==> src/rtl/cpu_ctrl_pkg.sv <==
// Shared definitions for the LEGv8 multi-cycle control slices: state encodings,
// control-word layout, datapath select codes and opcode constants.
package cpu_ctrl_pkg;

    typedef enum logic [1:0] {
        ST_FETCH   = 2'b00,
        ST_EXEC    = 2'b01,
        ST_WB      = 2'b10,
        ST_ILLEGAL = 2'b11
    } state_t;

    localparam int CW_WIDTH  = 31;
    localparam int REG_W     = 5;
    localparam int FS_W      = 5;
    localparam int DSEL_W    = 2;
    localparam int PS_W      = 2;

    localparam int DA_LSB    = 26;
    localparam int SA_LSB    = 21;
    localparam int SB_LSB    = 16;
    localparam int FS_LSB    = 11;
    localparam int C0_BIT    = 10;
    localparam int BSEL_BIT  = 9;
    localparam int REGW_BIT  = 8;
    localparam int MEMW_BIT  = 7;
    localparam int MEMR_BIT  = 6;
    localparam int DSEL_LSB  = 4;
    localparam int PS_LSB    = 2;
    localparam int IRL_BIT   = 1;
    localparam int STL_BIT   = 0;

    localparam logic [FS_W-1:0]   FS_ADD    = 5'b01000;
    localparam logic [FS_W-1:0]   FS_PASS_A = 5'b00000;

    localparam logic [PS_W-1:0]   PS_HOLD   = 2'b00;
    localparam logic [PS_W-1:0]   PS_INC    = 2'b01;
    localparam logic [PS_W-1:0]   PS_BRANCH = 2'b10;
    localparam logic [PS_W-1:0]   PS_REG    = 2'b11;

    localparam logic [DSEL_W-1:0] DSEL_ALU  = 2'b00;
    localparam logic [DSEL_W-1:0] DSEL_RAM  = 2'b01;
    localparam logic [DSEL_W-1:0] DSEL_PC4  = 2'b10;

    localparam logic [10:0] OP_LDUR = 11'b11111000010;
    localparam logic [10:0] OP_STUR = 11'b11111000000;
    localparam logic [10:0] OP_BR   = 11'b11010110000;
    localparam logic [5:0]  OP_BL   = 6'b100101;

    localparam logic [REG_W-1:0] LINK_REG = 5'd30;

    typedef struct packed {
        logic [REG_W-1:0]  da;
        logic [REG_W-1:0]  sa;
        logic [REG_W-1:0]  sb;
        logic [FS_W-1:0]   fs;
        logic              c0;
        logic              bsel;
        logic              reg_write;
        logic              mem_write;
        logic              mem_read;
        logic [DSEL_W-1:0] data_sel;
        logic [PS_W-1:0]   ps;
        logic              ir_load;
        logic              status_load;
    } ctrl_fields_t;

    localparam ctrl_fields_t CTRL_ZERO = '0;

endpackage

==> src/rtl/ctrl_word_pack.sv <==
// Packs the named control fields into the 31-bit datapath control word using
// the shared field offsets, so the layout is defined in exactly one place.
module ctrl_word_pack
    import cpu_ctrl_pkg::*;
(
    input  ctrl_fields_t              fields,
    output logic [CW_WIDTH-1:0]       controlword
);

    always_comb begin
        controlword = '0;
        controlword[DA_LSB   +: REG_W]  = fields.da;
        controlword[SA_LSB   +: REG_W]  = fields.sa;
        controlword[SB_LSB   +: REG_W]  = fields.sb;
        controlword[FS_LSB   +: FS_W]   = fields.fs;
        controlword[C0_BIT]             = fields.c0;
        controlword[BSEL_BIT]           = fields.bsel;
        controlword[REGW_BIT]           = fields.reg_write;
        controlword[MEMW_BIT]           = fields.mem_write;
        controlword[MEMR_BIT]           = fields.mem_read;
        controlword[DSEL_LSB +: DSEL_W] = fields.data_sel;
        controlword[PS_LSB   +: PS_W]   = fields.ps;
        controlword[IRL_BIT]            = fields.ir_load;
        controlword[STL_BIT]            = fields.status_load;
    end

endmodule

==> src/rtl/bl_br_d_control.sv <==
// Multi-cycle LEGv8 control slice for LDUR/STUR, BL and BR: a 2-bit state
// register plus combinational decode of the control word and constant.
module bl_br_d_control
    import cpu_ctrl_pkg::*;
(
    input  logic                clock,
    input  logic                reset,
    input  logic [31:0]         instruction,
    input  logic [4:0]          status,
    output logic [CW_WIDTH-1:0] controlword,
    output logic [63:0]         constant,
    output logic [1:0]          state
);

    state_t       state_reg;
    state_t       state_next;
    ctrl_fields_t fields;

    // Status flags play no part in these instructions.
    logic unused_status;
    assign unused_status = ^status;

    logic is_ldur;
    logic is_stur;
    logic is_bl;
    logic is_br;

    assign is_ldur = (instruction[31:21] == OP_LDUR);
    assign is_stur = (instruction[31:21] == OP_STUR);
    assign is_bl   = (instruction[31:26] == OP_BL);
    assign is_br   = (instruction[31:21] == OP_BR);

    function automatic ctrl_fields_t d_format_fields(input logic [31:0] ir, input state_t st);
        ctrl_fields_t f;
        f      = CTRL_ZERO;
        f.sa   = ir[9:5];
        f.bsel = 1'b1;
        f.fs   = FS_ADD;
        if (ir[31:21] == OP_STUR) begin
            f.sb        = ir[4:0];
            f.mem_write = 1'b1;
            f.ps        = PS_INC;
        end else begin
            // The load address stays on the bus through WB so RAM data holds.
            f.mem_read = 1'b1;
            if (st == ST_WB) begin
                f.da        = ir[4:0];
                f.reg_write = 1'b1;
                f.data_sel  = DSEL_RAM;
                f.ps        = PS_INC;
            end
        end
        return f;
    endfunction

    function automatic ctrl_fields_t bl_fields();
        ctrl_fields_t f;
        f           = CTRL_ZERO;
        f.da        = LINK_REG;
        f.reg_write = 1'b1;
        f.data_sel  = DSEL_PC4;
        f.ps        = PS_BRANCH;
        return f;
    endfunction

    function automatic ctrl_fields_t br_fields(input logic [31:0] ir);
        ctrl_fields_t f;
        f    = CTRL_ZERO;
        f.sa = ir[9:5];
        f.fs = FS_PASS_A;
        f.ps = PS_REG;
        return f;
    endfunction

    always_ff @(posedge clock or posedge reset) begin
        if (reset) begin
            state_reg <= ST_FETCH;
        end else begin
            state_reg <= state_next;
        end
    end

    always_comb begin
        fields     = CTRL_ZERO;
        constant   = '0;
        state_next = ST_FETCH;
        case (state_reg)
            ST_FETCH: begin
                fields.ir_load = 1'b1;
                state_next     = ST_EXEC;
            end
            ST_EXEC: begin
                if (is_ldur || is_stur) begin
                    fields   = d_format_fields(instruction, state_reg);
                    constant = {{55{instruction[20]}}, instruction[20:12]};
                    if (is_ldur) begin
                        state_next = ST_WB;
                    end
                end else if (is_bl) begin
                    fields   = bl_fields();
                    constant = {{38{instruction[25]}}, instruction[25:0]};
                end else if (is_br) begin
                    fields = br_fields(instruction);
                end
            end
            ST_WB: begin
                if (is_ldur) begin
                    fields   = d_format_fields(instruction, state_reg);
                    constant = {{55{instruction[20]}}, instruction[20:12]};
                end
            end
            default: begin
            end
        endcase
    end

    ctrl_word_pack u_pack (
        .fields      (fields),
        .controlword (controlword)
    );

    assign state = state_reg;

endmodule

==> config.mk <==
export PLATFORM = ihp-sg13g2
export DESIGN_NAME = bl_br_d_control
export DESIGN_NICKNAME = d
export VERILOG_FILES = /design/src/rtl/cpu_ctrl_pkg.sv /design/src/rtl/ctrl_word_pack.sv /design/src/rtl/bl_br_d_control.sv
export SDC_FILE = /design/constraint.sdc
export NUM_CORES = 1
export LEC_CHECK = 0
export BUFFER_PORTS_ARGS = -buffer_cell sg13g2_buf_2
export CAP_MARGIN = 20
export CORE_MARGIN = 24
export CORE_UTILIZATION = 35
export DETAILED_ROUTE_END_ITERATION = 12
export PLACE_DENSITY = 0.92
export SYNTH_ARGS = -nofsm -noshare
export SYNTH_HDL_FRONTEND = slang
export SYNTH_SLANG_ARGS = --single-unit
==> constraint.sdc <==
create_clock -name clock -period 2.1 [get_ports clock]
set_input_delay 0.21 -clock clock [delete_from_list [all_inputs] [get_ports clock]]
set_output_delay 0.21 -clock clock [all_outputs]
set_load 0.005 [all_outputs]
==> flow_summary.json, run 1 <==
{
  "largest_reg_flops": 2,
  "pin_count": 136,
  "cts.repair.resized": 0,
  "die_w_um": 114,
  "fmax_mhz": 519,
  "clock-root-buffer": "buf_2",
  "worstSkewPairLatency_ns": 0.13,
  "ant_nets": 0,
  "diodes": 0,
  "drt_iter0_drc": 67,
  "overflow": 0,
  "routedLengthmetal2_um": 2910,
  "worstHoldPathType": "in2reg",
  "worst_slack_ns": 0.174,
  "synth_ff_type": "dfrbpq_1",
  "cts_max_level": 1,
  "routed-via-count": 1183,
  "taps": 0,
  "max_slew_margin_pct": 88.0,
  "period_share_pct": 91.7,
  "synthTopCellsByCount": "buf_1, a21o_1, inv_1",
  "peakVddDrop_v": 0.000811,
  "cap_violations": 0,
  "final.setup.tns_ns": 0,
  "antenna_found_initial": 0,
  "post-cts-setup-buffers": 0,
  "design_area_mm2": 0.00236,
  "outcome": "complete, no violations",
  "fin_util_pct": 59.4,
  "nets": 282,
  "cts.hold.buffers_added": 0,
  "dp_slack_ns": 0.263,
  "cts.sinks": 2,
  "gp_congestion": 0.614,
  "viasPerCell": 4.91,
  "grt_max_degree": 9,
  "synth.area.top_cells": "buf_1, a21o_1, dfrbpq_1",
  "worst_pin_slew_ns": 0.302,
  "ys_types": 30,
  "rsz0062_at_grt": "no",
  "routedWlPerCell_um": 29.4,
  "drt-total-wl_um": 7100,
  "worstPathArrival_ns": 1.72,
  "synth_seq_cells": 2,
  "end_kind": "output pin",
  "remaining_drc_errors": 0,
  "synth_top_area_share_pct": 22.3,
  "clk_path_buf_depth": 2,
  "worstSetupPathType": "reg2out",
  "critPathLaunchType": "register",
  "grt_pass1_wl_um": 9230,
  "coreArea_mm2": 0.00398,
  "firstDrtPassIters": 4,
  "postSynthCellCount": 148,
  "grt_pass1_vias": 1165,
  "hold_viol_final": 0,
  "finalSetupViolations": 0,
  "grt_usage_pct": 6.89,
  "p_leak_uw": 0.119,
  "wl_metal4_um": 90,
  "finalMaxSlewViolations": 0,
  "cts_buffers": 3,
  "start_util_pct": 38.5,
  "dieArea_mm2": 0.0130,
  "fin_worst_skew_ns": 0.00210,
  "yosysMostFrequentCell": "buf_1",
  "synthToLayoutAreaGrowth_pct": 54.6,
  "fin_cells": 241,
  "post_dp_cell_area_mm2": 0.00234,
  "path_clk_slew_ns": 0.02,
  "drv_fanout": 0,
  "dp.cells": 238,
  "cts_tree": "done",
  "cellPowerDensity_mw_per_mm2": 60.6,
  "fp.dieH_um": 114,
  "route.metal3.wl_um": 4100,
  "rows": 16,
  "path_max_fanout": 8,
  "drive_above_1_share_pct": 57.7,
  "port_buffers": 124,
  "yosysSeqAreaShare_pct": 6.41,
  "required_ns": 1.89,
  "syn_area_per_cell_um2": 10.3,
  "hpwl_um": 6430,
  "yosysWarningCount": 1,
  "yosys.area.top_type": "buf_1",
  "fin_crit_ns": 1.93,
  "syn_area_mm2": 0.00153
}
-- where the power goes --
| group | switching [µW] | internal (µW) |
|---|---|---|
| Combinational | 27.4 | 25.5 |
| Clock | 12.5 | 27.6 |
| Sequential | 0.182 | 49.9 |
-- final cells by class --
type / instances / area, µm²
Fill cell: 240 / 1610
Timing Repair Buffer: 137 / 1240
Multi-Input combinational cell: 76 / 858
Inverter: 17 / 99.8
Sequential cell: 2 / 98.0
Tie cell: 6 / 43.5
Clock buffer: 3 / 27.2
-- through the flow --
| stage | power, µW | hold slack (ns) |
|---|---|---|
| 2_1_floorplan | 69.8 | 0.276 |
| 3_3_place_gp | 101 | 0.286 |
| 3_5_place_dp | 102 | 0.301 |
| 4_1_cts | 143 | 0.288 |
| 5_1_grt | 150 | 0.301 |
| 6_report | 143 | 0.291 |
-- kinds of logic after synthesis --
group,count (synthesis),synth area share (%)
flip-flops,2,6.41
AND/OR/NAND/NOR,44,32.0
buffers and inverters,69,37.0
other,1,0.475
AO/OA/AOI/OAI,32,24.1
-- layer usage --
layer | vias up | global-route usage [%] | part of all wire [%]
Metal5 | - | 0 | 0
Metal4 | 0 | 0 | 1.3
Metal3 | 20 | 13.4 | 58
Metal2 | 535 | 14.1 | 41
Metal1 | 628 | - | -
-- critical path: stages (launching register included) --
cell	delay, ns
dfrbpq_1	0.20
nand3b_1	0.19
nand2_1	0.17
and4_1	0.26
a21o_1	0.15
buf_8	0.10
buf_2	0.10
buf_1	0.14
buf_1	0.16
buf_2	0.12
-- layout by cell type, fill, tap and decap left out, drive strengths merged, types with 4 or more instances in the layout --
| cell type | instances |
|---|---|
| nand2 | 5 |
| a21o | 21 |
| and2 | 6 |
| nor3 | 7 |
| buf | 140 |
| o21ai | 8 |
| tielo | 6 |
| inv | 17 |
| nand3 | 6 |
| nor4 | 4 |
-- worst paths after layout --
path                                 start            to  slack (ns)  cells past startpoint
max reg2reg                       state[0]      state[1]        1.57                      2
min                        instruction[22]      state[1]        0.29                      3
min reg2reg                       state[1]      state[0]        0.31                      1
min in group asynchronous            reset      state[1]        0.30                      2
max in group asynchronous            reset      state[0]        1.78                      2
max                               state[0]  constant[46]        0.17                      9
(Power assumes the default switching activity.)
==> run 2, diff against run 1 <==
CTS_BUF_LIST = sg13g2_buf_4   (was not set)
==> run 2 against run 1 <==
Compared with the run above: combinational power is essentially flat; wire length shrank 0.79%; sequential share of layout area is essentially flat.
==> flow_summary.json, run 2 (same netlist as run 1, synthesis figures left out) <==
{
  "firstDrtPassIters": 4,
  "route.metal3.wl_um": 4120,
  "cts.sinks": 2,
  "rows": 16,
  "cap_violations": 0,
  "worstHoldPathType": "in2reg",
  "path_max_fanout": 8,
  "wl_metal4_um": 53,
  "worstSkewPairLatency_ns": 0.15,
  "fin_worst_skew_ns": 0.00127,
  "period_share_pct": 90.6,
  "max_slew_margin_pct": 87.9,
  "viasPerCell": 4.82,
  "worstPathArrival_ns": 1.69,
  "rsz0062_at_grt": "no",
  "port_buffers": 124,
  "grt_max_degree": 9,
  "finalMaxSlewViolations": 0,
  "pin_count": 136,
  "dieArea_mm2": 0.0130,
  "power_uw": 168,
  "diodes": 0,
  "drt-total-wl_um": 7040,
  "drv_fanout": 0,
  "cellPowerDensity_mw_per_mm2": 70.3,
  "routed-via-count": 1162,
  "cts_buffers": 3,
  "grt_usage_pct": 6.84,
  "antenna_found_initial": 0,
  "hold_viol_final": 0,
  "routedLengthmetal2_um": 2860,
  "drive_above_1_share_pct": 58.1,
  "fill_cells": 238,
  "fin_cells": 241,
  "final.setup.tns_ns": 0,
  "cts.repair.resized": 0,
  "grt_pass1_wl_um": 9200,
  "start_util_pct": 38.5,
  "drt_iter0_drc": 103,
  "end_kind": "output pin",
  "coreArea_mm2": 0.00398,
  "dp.cells": 238,
  "worst_pin_slew_ns": 0.303,
  "mostFrequentLayoutCells": "buf_2, a21o_1, inv_1",
  "clk_path_buf_depth": 2,
  "taps": 0,
  "clock-root-buffer": "buf_4",
  "post-cts-setup-buffers": 0,
  "cts.hold.buffers_added": 0,
  "overflow": 0,
  "path_clk_slew_ns": 0.02,
  "gp_congestion": 0.614,
  "finalSetupViolations": 0,
  "post_dp_cell_area_mm2": 0.00234,
  "peakVddDrop_v": 0.00110,
  "worstSetupPathType": "reg2out",
  "remaining_drc_errors": 0,
  "hpwl_um": 6430,
  "synthToLayoutAreaGrowth_pct": 55.9,
  "critPathLaunchType": "register",
  "fin_crit_ns": 1.90,
  "design_area_mm2": 0.00238,
  "nets": 282,
  "fp.dieH_um": 114,
  "p_leak_uw": 0.118,
  "cts_tree": "done",
  "grt_pass1_vias": 1167,
  "ant_nets": 0,
  "cts_max_level": 1,
  "die_w_um": 114,
  "fmax_mhz": 526,
  "hold_ws_ns": 0.272,
  "layout_commonest_cell": "buf_2",
  "routedWlPerCell_um": 29.2,
  "required_ns": 1.89,
  "largest_reg_flops": 2,
  "outcome": "complete, no violations"
}
[run 2: cell types whose count changed in the layout (fill, tap and decap cells not counted)]
cell / before / now
buf_2: 128 / 125
nand2_1: 3 / 2
nand2_2: 2 / 3
buf_4: 0 / 3
[run 2: cell type report]
cell class                 instances  area, µm²  area share, %
timing repair buffer             137       1240           51.9
sequential                         2       98.0           4.11
clock buffer                       3       43.5           1.83
multi-input combinational         76        862           36.1
tie                                6       43.5           1.83
inverter                          17       99.8           4.19
[run 2: stage by stage]
step / worst slack (ns) / utilization [%]
floorplan: 0.614 / -
global placement: 0.293 / 58.8
detailed placement: 0.263 / 58.8
CTS: 0.173 / 59.9
global route: 0.0381 / 59.9
finish: 0.198 / 59.9
[run 2: worst paths after layout]
check                               end       startpoint  slack [ns]  depth (start not counted)
setup / recovery           constant[46]         state[0]        0.20                         10
hold / removal                 state[1]  instruction[22]        0.27                          3
setup reg to reg               state[1]         state[0]        1.57                          2
hold reg to reg                state[0]         state[1]        0.31                          1
max in group asynchronous      state[0]            reset        1.80                          2
min in group asynchronous      state[1]            reset        0.28                          2
[run 2: per-layer routing]
layer,GRT usage [%],vias up,share of wire [%]
Metal1,-,628,-
Metal2,13.7,522,41
Metal3,13.6,12,59
Metal4,0,0,0.75
Metal5,0,-,0
[run 2: power by group]
group | switching, µW | internal (µW) | total, µW
Combinational | 27.4 | 25.5 | 52.9
Clock | 12.8 | 51.6 | 64.5
Sequential | 0.187 | 49.9 | 50.1
Total | 40.4 | 127 | 168
[run 2: critical path, stage by stage (launching register included)]
cell and delay (ns):
dfrbpq_1 0.22, nand2b_1 0.17, nor2_2 0.17, nand2_2 0.15, inv_4 0.06, a21o_1 0.16, buf_8 0.10, buf_2 0.10
buf_1 0.14, buf_1 0.16, buf_2 0.12
